==> src/rtl/alu_seq_control_if.sv <==
// ---------------------------------------------------------------------------
// alu_seq_control_if
//
// Purpose: bundles every signal exchanged between the hardwired control
// sequencer and the phase-1 single-bus datapath.
//
// Signals:
//   IR          32      datapath IR contents (opcode/Ra/Rb/Rc fields)
//   MemReady    1       memory read data valid on Mdatain
//   Stop        1       request to halt at the next instruction boundary
//   PCout, PCin, IncrementPC, MARin, Read, MDRin, MDRout, IRin, Yin, Zin,
//   ZLOout, ZHIout, HIin, LOin   1 each   datapath strobes
//   Rin, Rout   NREGS   one-hot register load / bus-drive selects
//   ALUControl  5       ALU op select
//   Run         1       high while sequencing, low in HALT
//   Illegal     1       one-cycle pulse on an undefined opcode
//
// Modports:
//   master  the sequencer (drives strobes, receives IR/MemReady/Stop)
//   slave   the datapath side
// ---------------------------------------------------------------------------
interface alu_seq_control_if #(
    parameter int NREGS = 16
);
    logic [31:0]      IR;
    logic             MemReady;
    logic             Stop;

    logic             PCout;
    logic             PCin;
    logic             IncrementPC;
    logic             MARin;
    logic             Read;
    logic             MDRin;
    logic             MDRout;
    logic             IRin;
    logic             Yin;
    logic             Zin;
    logic             ZLOout;
    logic             ZHIout;
    logic             HIin;
    logic             LOin;
    logic [NREGS-1:0] Rin;
    logic [NREGS-1:0] Rout;
    logic [4:0]       ALUControl;
    logic             Run;
    logic             Illegal;

    modport master (
        input  IR, MemReady, Stop,
        output PCout, PCin, IncrementPC, MARin, Read, MDRin, MDRout, IRin,
               Yin, Zin, ZLOout, ZHIout, HIin, LOin, Rin, Rout, ALUControl,
               Run, Illegal
    );

    modport slave (
        output IR, MemReady, Stop,
        input  PCout, PCin, IncrementPC, MARin, Read, MDRin, MDRout, IRin,
               Yin, Zin, ZLOout, ZHIout, HIin, LOin, Rin, Rout, ALUControl,
               Run, Illegal
    );
endinterface

==> src/rtl/alu_seq_control.sv <==
// ---------------------------------------------------------------------------
// alu_seq_control
//
// Purpose: hardwired control sequencer for the phase-1 single-bus datapath.
// Runs fetch (T0-T2) and execute (T3-T6) of three-register ALU instructions
// straight from the IR contents and is the datapath's only control source.
//
// Ports:
//   Clock     in   rising-edge clock
//   Reset_n   in   asynchronous active-low reset
//   bus       alu_seq_control_if.master: IR/MemReady/Stop in, all strobes,
//             Rin/Rout selects, ALUControl, Run and Illegal out
//
// Parameters:
//   NREGS     number of general registers (width of Rin/Rout)
//
// Configuration macro:
//   ALU_SEQ_MULDIV_EN  when defined, MUL (15) and DIV (16) are decoded and
//                      the T6 step with LOin/HIin/ZHIout exists; otherwise
//                      those opcodes are illegal and the three strobes are 0.
// ---------------------------------------------------------------------------
module alu_seq_control #(
    parameter int NREGS = 16
) (
    input  logic              Clock,
    input  logic              Reset_n,
    alu_seq_control_if.master bus
);

    localparam logic [2:0] S_T0   = 3'd0;
    localparam logic [2:0] S_T1   = 3'd1;
    localparam logic [2:0] S_T2   = 3'd2;
    localparam logic [2:0] S_T3   = 3'd3;
    localparam logic [2:0] S_T4   = 3'd4;
    localparam logic [2:0] S_T5   = 3'd5;
    localparam logic [2:0] S_HALT = 3'd6;
`ifdef ALU_SEQ_MULDIV_EN
    localparam logic [2:0] S_T6   = 3'd7;
`endif

    localparam logic [4:0] OP_ADD  = 5'd3;
    localparam logic [4:0] OP_SUB  = 5'd4;
    localparam logic [4:0] OP_AND  = 5'd5;
    localparam logic [4:0] OP_OR   = 5'd6;
`ifdef ALU_SEQ_MULDIV_EN
    localparam logic [4:0] OP_MUL  = 5'd15;
    localparam logic [4:0] OP_DIV  = 5'd16;
`endif
    localparam logic [4:0] OP_NOP  = 5'd26;
    localparam logic [4:0] OP_HALT = 5'd27;

    logic [2:0] r_state;
    logic [2:0] w_nextState;
    logic [2:0] w_doneState;
    logic [4:0] w_opcode;
    logic [3:0] w_ra;
    logic [3:0] w_rb;
    logic [3:0] w_rc;
    logic [4:0] w_aluCode;
    logic       w_isAlu;
`ifdef ALU_SEQ_MULDIV_EN
    logic       w_isMulDiv;
`endif
    logic       w_unusedIrBits;

    assign w_opcode = bus.IR[31:27];
    assign w_ra     = bus.IR[26:23];
    assign w_rb     = bus.IR[22:19];
    assign w_rc     = bus.IR[18:15];

    // The low IR bits carry no meaning for three-register ALU instructions.
    assign w_unusedIrBits = &{1'b0, bus.IR[14:0]};

    // An index beyond the register file shifts the 1 above the kept bits,
    // so the select comes out all-zero instead of aliasing a real register.
    function automatic logic [NREGS-1:0] oneHot(input logic [3:0] idx);
        logic [NREGS+15:0] w_wide;
        w_wide = {{(NREGS + 15){1'b0}}, 1'b1} << idx;
        return w_wide[NREGS-1:0];
    endfunction

    // Opcode to ALU op select; a zero code marks "not an ALU instruction".
    always_comb begin
        w_aluCode = 5'b00000;
`ifdef ALU_SEQ_MULDIV_EN
        w_isMulDiv = 1'b0;
`endif
        case (w_opcode)
            OP_AND: w_aluCode = 5'b00001;
            OP_ADD: w_aluCode = 5'b00010;
            OP_SUB: w_aluCode = 5'b00011;
            OP_OR:  w_aluCode = 5'b00100;
`ifdef ALU_SEQ_MULDIV_EN
            OP_MUL: begin
                w_aluCode  = 5'b01000;
                w_isMulDiv = 1'b1;
            end
            OP_DIV: begin
                w_aluCode  = 5'b01001;
                w_isMulDiv = 1'b1;
            end
`endif
            default: w_aluCode = 5'b00000;
        endcase
    end

    assign w_isAlu = (w_aluCode != 5'b00000);

    // Where an instruction goes once it is complete: Stop is only honoured
    // at these boundaries.
    assign w_doneState = bus.Stop ? S_HALT : S_T0;

    always_comb begin
        w_nextState = r_state;
        case (r_state)
            S_T0: w_nextState = S_T1;
            S_T1: w_nextState = bus.MemReady ? S_T2 : S_T1;
            S_T2: w_nextState = S_T3;
            S_T3: begin
                if (w_isAlu)
                    w_nextState = S_T4;
                else if (w_opcode == OP_HALT)
                    w_nextState = S_HALT;
                else
                    w_nextState = w_doneState;
            end
            S_T4: w_nextState = S_T5;
`ifdef ALU_SEQ_MULDIV_EN
            S_T5: w_nextState = w_isMulDiv ? S_T6 : w_doneState;
            S_T6: w_nextState = w_doneState;
`else
            S_T5: w_nextState = w_doneState;
`endif
            S_HALT: w_nextState = S_HALT;
            default: w_nextState = S_T0;
        endcase
    end

    always_ff @(posedge Clock or negedge Reset_n) begin
        if (!Reset_n)
            r_state <= S_T0;
        else
            r_state <= w_nextState;
    end

    // Moore strobe decode. Everything is gated by Reset_n so that asserting
    // reset clears the strobes immediately, without waiting for an edge.
    always_comb begin
        bus.PCout       = 1'b0;
        bus.PCin        = 1'b0;
        bus.IncrementPC = 1'b0;
        bus.MARin       = 1'b0;
        bus.Read        = 1'b0;
        bus.MDRin       = 1'b0;
        bus.MDRout      = 1'b0;
        bus.IRin        = 1'b0;
        bus.Yin         = 1'b0;
        bus.Zin         = 1'b0;
        bus.ZLOout      = 1'b0;
        bus.ZHIout      = 1'b0;
        bus.HIin        = 1'b0;
        bus.LOin        = 1'b0;
        bus.Rin         = '0;
        bus.Rout        = '0;
        bus.ALUControl  = 5'b00000;
        bus.Run         = 1'b0;
        bus.Illegal     = 1'b0;
        if (Reset_n) begin
            bus.Run = (r_state != S_HALT);
            case (r_state)
                S_T0: begin
                    bus.PCout       = 1'b1;
                    bus.MARin       = 1'b1;
                    bus.IncrementPC = 1'b1;
                    bus.Zin         = 1'b1;
                end
                S_T1: begin
                    bus.ZLOout = 1'b1;
                    bus.PCin   = 1'b1;
                    bus.Read   = 1'b1;
                    bus.MDRin  = 1'b1;
                end
                S_T2: begin
                    bus.MDRout = 1'b1;
                    bus.IRin   = 1'b1;
                end
                S_T3: begin
                    if (w_isAlu) begin
                        bus.Rout = oneHot(w_rb);
                        bus.Yin  = 1'b1;
                    end else if (w_opcode != OP_NOP && w_opcode != OP_HALT) begin
                        bus.Illegal = 1'b1;
                    end
                end
                S_T4: begin
                    bus.Rout       = oneHot(w_rc);
                    bus.Zin        = 1'b1;
                    bus.ALUControl = w_aluCode;
                end
                S_T5: begin
                    bus.ZLOout = 1'b1;
`ifdef ALU_SEQ_MULDIV_EN
                    if (w_isMulDiv)
                        bus.LOin = 1'b1;
                    else
                        bus.Rin = oneHot(w_ra);
`else
                    bus.Rin = oneHot(w_ra);
`endif
                end
`ifdef ALU_SEQ_MULDIV_EN
                S_T6: begin
                    bus.ZHIout = 1'b1;
                    bus.HIin   = 1'b1;
                end
`endif
                default: begin
                    bus.Run = (r_state != S_HALT);
                end
            endcase
        end
    end

endmodule

==> src/flat_wrapper.sv <==
// flat-port wrapper written by rule: the top's interface ports become plain ports
module alu_seq_control_flat 
#(
    parameter int NREGS = 16
)
  (Clock, Reset_n, bus_IR, bus_MemReady, bus_Stop, bus_PCout, bus_PCin, bus_IncrementPC, bus_MARin, bus_Read, bus_MDRin, bus_MDRout, bus_IRin, bus_Yin, bus_Zin, bus_ZLOout, bus_ZHIout, bus_HIin, bus_LOin, bus_Rin, bus_Rout, bus_ALUControl, bus_Run, bus_Illegal);
  alu_seq_control_if #(.NREGS(NREGS)) bus_i ();
  input  logic Clock;
  input  logic Reset_n;
  input wire logic [$bits(bus_i.IR)-1:0] bus_IR;
  input wire logic [$bits(bus_i.MemReady)-1:0] bus_MemReady;
  input wire logic [$bits(bus_i.Stop)-1:0] bus_Stop;
  output wire logic [$bits(bus_i.PCout)-1:0] bus_PCout;
  output wire logic [$bits(bus_i.PCin)-1:0] bus_PCin;
  output wire logic [$bits(bus_i.IncrementPC)-1:0] bus_IncrementPC;
  output wire logic [$bits(bus_i.MARin)-1:0] bus_MARin;
  output wire logic [$bits(bus_i.Read)-1:0] bus_Read;
  output wire logic [$bits(bus_i.MDRin)-1:0] bus_MDRin;
  output wire logic [$bits(bus_i.MDRout)-1:0] bus_MDRout;
  output wire logic [$bits(bus_i.IRin)-1:0] bus_IRin;
  output wire logic [$bits(bus_i.Yin)-1:0] bus_Yin;
  output wire logic [$bits(bus_i.Zin)-1:0] bus_Zin;
  output wire logic [$bits(bus_i.ZLOout)-1:0] bus_ZLOout;
  output wire logic [$bits(bus_i.ZHIout)-1:0] bus_ZHIout;
  output wire logic [$bits(bus_i.HIin)-1:0] bus_HIin;
  output wire logic [$bits(bus_i.LOin)-1:0] bus_LOin;
  output wire logic [$bits(bus_i.Rin)-1:0] bus_Rin;
  output wire logic [$bits(bus_i.Rout)-1:0] bus_Rout;
  output wire logic [$bits(bus_i.ALUControl)-1:0] bus_ALUControl;
  output wire logic [$bits(bus_i.Run)-1:0] bus_Run;
  output wire logic [$bits(bus_i.Illegal)-1:0] bus_Illegal;
  assign bus_i.IR = bus_IR;
  assign bus_i.MemReady = bus_MemReady;
  assign bus_i.Stop = bus_Stop;
  assign bus_PCout = bus_i.PCout;
  assign bus_PCin = bus_i.PCin;
  assign bus_IncrementPC = bus_i.IncrementPC;
  assign bus_MARin = bus_i.MARin;
  assign bus_Read = bus_i.Read;
  assign bus_MDRin = bus_i.MDRin;
  assign bus_MDRout = bus_i.MDRout;
  assign bus_IRin = bus_i.IRin;
  assign bus_Yin = bus_i.Yin;
  assign bus_Zin = bus_i.Zin;
  assign bus_ZLOout = bus_i.ZLOout;
  assign bus_ZHIout = bus_i.ZHIout;
  assign bus_HIin = bus_i.HIin;
  assign bus_LOin = bus_i.LOin;
  assign bus_Rin = bus_i.Rin;
  assign bus_Rout = bus_i.Rout;
  assign bus_ALUControl = bus_i.ALUControl;
  assign bus_Run = bus_i.Run;
  assign bus_Illegal = bus_i.Illegal;
  alu_seq_control #(.NREGS(NREGS)) u_core (.Clock(Clock), .Reset_n(Reset_n), .bus(bus_i));
endmodule
==> config.mk <==
export PLATFORM = ihp-sg13g2
export DESIGN_NAME = alu_seq_control_flat
export DESIGN_NICKNAME = d
export VERILOG_FILES = /design/src/rtl/alu_seq_control_if.sv /design/src/rtl/alu_seq_control.sv /design/src/flat_wrapper.sv
export SDC_FILE = /design/constraint.sdc
export NUM_CORES = 1
export LEC_CHECK = 0
export ABC_CLOCK_PERIOD_IN_PS = 1050
export BUFFER_PORTS_ARGS = -buffer_cell sg13g2_buf_2
export CAP_MARGIN = 40
export CORE_AREA = 22 22 85 88
export CTS_BUF_LIST = sg13g2_buf_4
export CTS_CLUSTER_DIAMETER = 120
export DETAILED_ROUTE_END_ITERATION = 6
export DIE_AREA = 0 0 107 110
export GPL_TIMING_DRIVEN = 0
export PLACE_DENSITY_LB_ADDON = 0.12
export SYNTH_ARGS = -nofsm -noshare
export SYNTH_HDL_FRONTEND = slang
export SYNTH_SLANG_ARGS = --single-unit
==> constraint.sdc <==
create_clock -name Clock -period 1.05 [get_ports Clock]
set_input_delay 0.1575 -clock Clock [delete_from_list [all_inputs] [get_ports Clock]]
set_output_delay 0.1575 -clock Clock [all_outputs]
set_load 0.05 [all_outputs]
## Yosys cells after proc, flatten, opt, wreduce, memory -nomap -nowiden

Index checks and enable logic that the tools add are counted.

| word-level totals | value |
|---|---|
| bits in registers | 3 |
| input port bits | 36 |
| output and inout port bits | 53 |
| word-level logic and storage cells | 54 |

| operators by class | value |
|---|---|
| eq/ne operators | 14 |
| shift operators | 3 |
| mux-type cells | 31 |
| reduce and logical (&&, ||, !) cells | 5 |

Operators by type and width:

| cell | number |
|---|---|
| 2-to-1 mux 16 bit | 4 |
| left shift 1 x 4 -> 16 bit (first input constant) | 3 |
| one-hot mux 16 bit (2 select lines) | 1 |
| one-hot mux 3 bit (7 select lines) | 1 |
| 2-to-1 mux 1 bit | 18 |
| == test 5 x 3 -> 1 bit (second input constant) | 3 |
| 2-to-1 mux 3 bit | 4 |
| one-hot mux 3 bit (4 select lines) | 1 |
| inequality test 5 bit (second input constant) | 2 |
| == test 3 bit (second input constant) | 3 |
| == test 3 x 2 -> 1 bit (second input constant) | 2 |
| == test 5 x 2 -> 1 bit (second input constant) | 1 |
| == test 5 bit (second input constant) | 1 |
| 2-to-1 mux 5 bit | 1 |
| nonzero test 5 bit | 1 |
| OR reduction 2 bit | 2 |
| == test 3 x 1 -> 1 bit (second input constant) | 1 |
| logical NOT 3 bit | 1 |
| inequality test 3 bit (second input constant) | 1 |
| 2-to-1 mux 2 bit | 1 |
| logical AND 1 bit | 1 |

## Longest topological paths before layout

| logic depth | value |
|---|---|
| word-level depth | 6 |
| depth in mapped cells | 6 |
| mapped depth without buffers | 4 |

## Least setup slack after synthesis

Ideal clock, no wire load.

| timing | value |
|---|---|
| path type | reg-to-output |
| start point | reg u_core.r_state[0] |
| end point | out bus_MARin |
| arrival | 1.314 ns |
| required time | 0.892 ns |
| slack | -0.422 ns |
| stages on the path, launching flop included | 4 |
| buffers on the path | 1 |
| cell sequence | dfrbpq_1 nand2b_1 nor3_1 buf_1 |

| on the way | value |
|---|---|
| word-level cells in the longest chain between the ends | 3 |

Ends and longest elaborated chain:

| item | line | source |
|---|---|---|
| start, declared | alu_seq_control.sv:52 | `logic [2:0] r_state;` |
| start signal, assigned | alu_seq_control.sv:143 | `r_state <= w_nextState;` |
| logical NOT 3 bit | -- |  |
| 2-to-1 mux 1 bit (2 in series) | -- |  |
| end, declared | flat_wrapper.sv:16 | `output wire logic [$bits(bus_i.MARin)-1:0] bus_MARin;` |

No other way between the ends.

## Final worst setup path

| timing | value |
|---|---|
| start point | reg u_core.r_state[2] |
| end point | out bus_Rout[14] |

| on the way | value |
|---|---|
| word-level cells in the longest chain between the ends | 3 |
| elaborated cells on any way between the ends | 4 |
| those cells by class | eq/ne: 2; mux: 2 |

Ends and longest elaborated chain:

| item | line | source |
|---|---|---|
| == test 3 bit or == test 3 x 2 -> 1 bit (tied branches) | alu_seq_control.sv:170 | `case (r_state)` |
| one-hot mux 16 bit (2 select lines) (*) | alu_seq_control.sv:170 |  |
| 2-to-1 mux 16 bit (*) | alu_seq_control.sv:168 | `if (Reset_n) begin` |
| end, declared | flat_wrapper.sv:28 | `output wire logic [$bits(bus_i.Rout)-1:0] bus_Rout;` |

Every way passes the cells marked *; elsewhere a longest branch is shown, timed or not.

==> run_results.csv <==
group,metric,value,unit
run_status,status,"complete, but fails checks",
run_status,violations,"negative setup slack",
hold_path,min_from,"bus_MemReady",
clock_network,cts.sinks,3,
setup_path,critPathMaxFanout,5,
setup_path,critPathKind,"flip-flop to output port",
synth,synthCells,154,
die,taps,0,
placement,place_congestion,0.598,
synth,yosysWarnings,1,
power,p_leak,0.0832,uW
drt,wl_metal2,3.86,mm
cells_and_area,syn2layout_area_growth,135,%
cells_and_area,drive_gt1_frac,0.537,
clock_network,worstSkewPairLatency,150,ps
sta,fin_crit,1420,ps
die,start_util,0.376,
synth,synth_area_per_cell,9.86,um^2
clock_network,clk_pin_slew,30,ps
clock_network,cts_made_buffers,3,
power,peakVddDrop,0.00506,V
clock_network,cts_root_buffer,"buf_4",
hold_path,whs_endpoint,"u_core.r_state[0]",
clock_network,cts_tree,"built",
drt,wl_metal4,763,um
drt,via_per_inst,5.93,
synth,netlist.area_leader.share,0.114,
drt,avgRoutedWirePerCell,28.7,um
setup_path,cp-start-kind,"flip-flop",
grt,grt_use_total,0.0812,
power,powerDensity,601,nW/um^2
sta,finalCritPeriodShare,1.35,
sta,holdWs,283,ps
grt,grt_pass1_vias,1454,
sta,clock.fmax,704,MHz
setup_path,r2r_slack,110,ps
synth,netlist_area,1520,um^2
sta,tightest_slew,228,ps
cells_and_area,fin_cells,272,
grt,grt_pass1_wl,10.4,mm
sta,drv_fanout,0,
synth,synth_top_cells_by_area,"o21ai_1 (11%), nor2_1 (11%), dfrbpq_1 (9.7%), nand2_1 (9.6%), nand2b_1 (6.0%)",
power,pwr-share-clk,0.068,
power,total_power,2150,uW
die,rows,17,
setup_path,required,890,ps
drt,first_iter_violations,139,
cells_and_area,nNetsFinal,309,
synth,synth_cell_types,29,
drt,num_vias,1613,
synth,synth-seq-cells,3,
grt,grt_max_degree,9,
drt,drtPass1Iterations,4,
sta,rsz0062_at_grt,"yes",
cells_and_area,top_regs,"u_core.r_state: 3 flops",
synth,synthTopCellsByCount,"nor2_1 (23), nand2_1 (20), o21ai_1 (19), buf_1 (10), nand2b_1 (10)",
sta,finalHoldViolations,0,
setup_path,arrival,1260,ps
power,p_seq_frac,0.137,
power,switching_share,0.419,
die,dieHeight,110,um
placement,portBuffers,68,
cells_and_area,regMostFlops,"u_core.r_state",
grt,grt_antenna_before_repair,0,
grt,overflow,0,
sta,drv_slew,0,
cells_and_area,final_core_util,0.885,
die,core-area,4040,um^2
drt,routed-wl-metal3,3.18,mm
clock_network,htree_levels,1,
setup_path,reg2regPathDepth,6,
die,die_area,11800,um^2
power,p_int,1250,uW
placement,dp.cells,231,
drt,postRouteAntennaNets,0,
sta,setup_viol,44,
die,ios,89,
placement,post_dp_cell_area,2400,um^2
cells_and_area,largest_register_ffs,3,
die,chipWidth,107,um
setup_path,cp-end-kind,"output port",
job,cap_violations,0,
cells_and_area,antennaDiodeCount,0,
sta,relSlewSlack,0.909,
cells_and_area,final_area,3570,um^2
clock_network,cts.path.max_buffers,2,
hold_path,hp-class,"primary input to flip-flop",
sta,final.setup_skew,1.70,ps
setup_path,timing.rr.start,"u_core.r_state[2]",
drt,drt-total-wl,7.81,mm
synth,ys.flop_type,"dfrbpq_1",
sta,setup_slack,-371,ps
synth,yosysMostFrequentCell,"nor2_1",
hold_path,hold_depth,4,
placement,hpwl,4.79,mm
setup_path,rr_endpoint,"u_core.r_state[2]",
synth,yosys.area.top_type,"o21ai_1",
power,p_sw,900,uW
power,pwr-share-comb,0.795,
synth,synth_seq_area_share,0.0968,
drt,drc,0,
-- logic make-up (layout without fill, tap and decap cells) --
| kind of cell | Yosys count | after routing | share of synthesized area |
|---|---|---|---|
| DFF | 3 | 3 | 0.0968 |
| and+or+nand+nor | 101 | 101 | 0.600 |
| AOI/OAI and AO/OA | 25 | 25 | 0.159 |
| other | 1 | 5 | 0.00478 |
| xor gates and xnor gates | 2 | 2 | 0.0191 |
| buffers and inverters | 22 | 136 | 0.121 |
-- power by group through the flow --
stage | sequential (uW) | clock [uW] | combinational [uW]
CTS | 296 | 143 | 1570
floorplan | 272 | 0 | 734
global placement | 279 | 0 | 932
finish | 295 | 145 | 1710
global route | 303 | 155 | 1780
detailed placement | 281 | 0 | 981
-- worst max-delay path by stage --
| stage | start | to | slack (ps) |
|---|---|---|---|
| global route | u_core.r_state[2] | bus_Rout[12] | -430 |
| global placement | Reset_n | bus_Rout[4] | -310 |
| floorplan | u_core.r_state[2] | bus_Rout[11] | -260 |
| finish | u_core.r_state[2] | bus_Rout[14] | -370 |
| CTS | u_core.r_state[1] | bus_Rout[3] | -370 |
| detailed placement | u_core.r_state[1] | bus_Rout[5] | -480 |
-- area by class of cell --
class | count | area, um^2
fillers | 127 | 466
repair buffers | 113 | 1800
clock inverters | 1 | 5.44
tie cells | 5 | 36.3
multi-input cells | 128 | 1360
clock buffers | 3 | 43.5
inverters | 9 | 52.6
flip-flops and latches | 3 | 152
plain buffers | 10 | 125
-- stage by stage --
step	worst slack, ps	setup TNS, ps
after floorplan	-263	-5350
after global placement	-309	-6480
after detailed placement	-476	-14890
after CTS	-374	-11490
after global routing	-432	-12900
final	-371	-10740
-- worst max-delay path, cell delays in order, from the launching register on --
cell and delay (ps):
dfrbpq_2 190, buf_8 80, nand2b_2 110, nor3_2 110, buf_2 130, nand3_1 120, buf_4 110, o21ai_1 100
buf_4 160
-- per-layer routing --
metal | global-route usage | share of wire | up-vias
Metal2 | 0.215 | 0.49 | 754
Metal4 | 0.00368 | 0.098 | 0
Metal1 | - | - | 750
Metal5 | 0 | 0 | -
Metal3 | 0.118 | 0.41 | 109
-- placed cells by master, fill, tap and decap left out, drive strengths merged --
cell type,netlist,routed
buf,13,126
nor2,23,23
nand2,21,21
o21ai,19,19
nand2b,11,11
inv,9,10
nand3,9,9
nor2b,9,9
nor3,9,9
nor4,6,6
tielo,1,5
and2,4,4
nand4,3,3
dfrbpq,3,3
a21oi,2,2
and3,2,2
a221oi,2,2
a22oi,2,2
nand3b,2,2
xor2,1,1
xnor2,1,1
or4,1,1
or2,1,1
-- what timing repair did --
item	in CTS	in global routing
setup buffers	24	18
endpoints found under the hold margin	0	0
endpoints found under the setup margin	49	47
gates resized for setup	106	18
pin swaps	39	22
hold buffers	0	0
(Power assumes the default switching activity.)
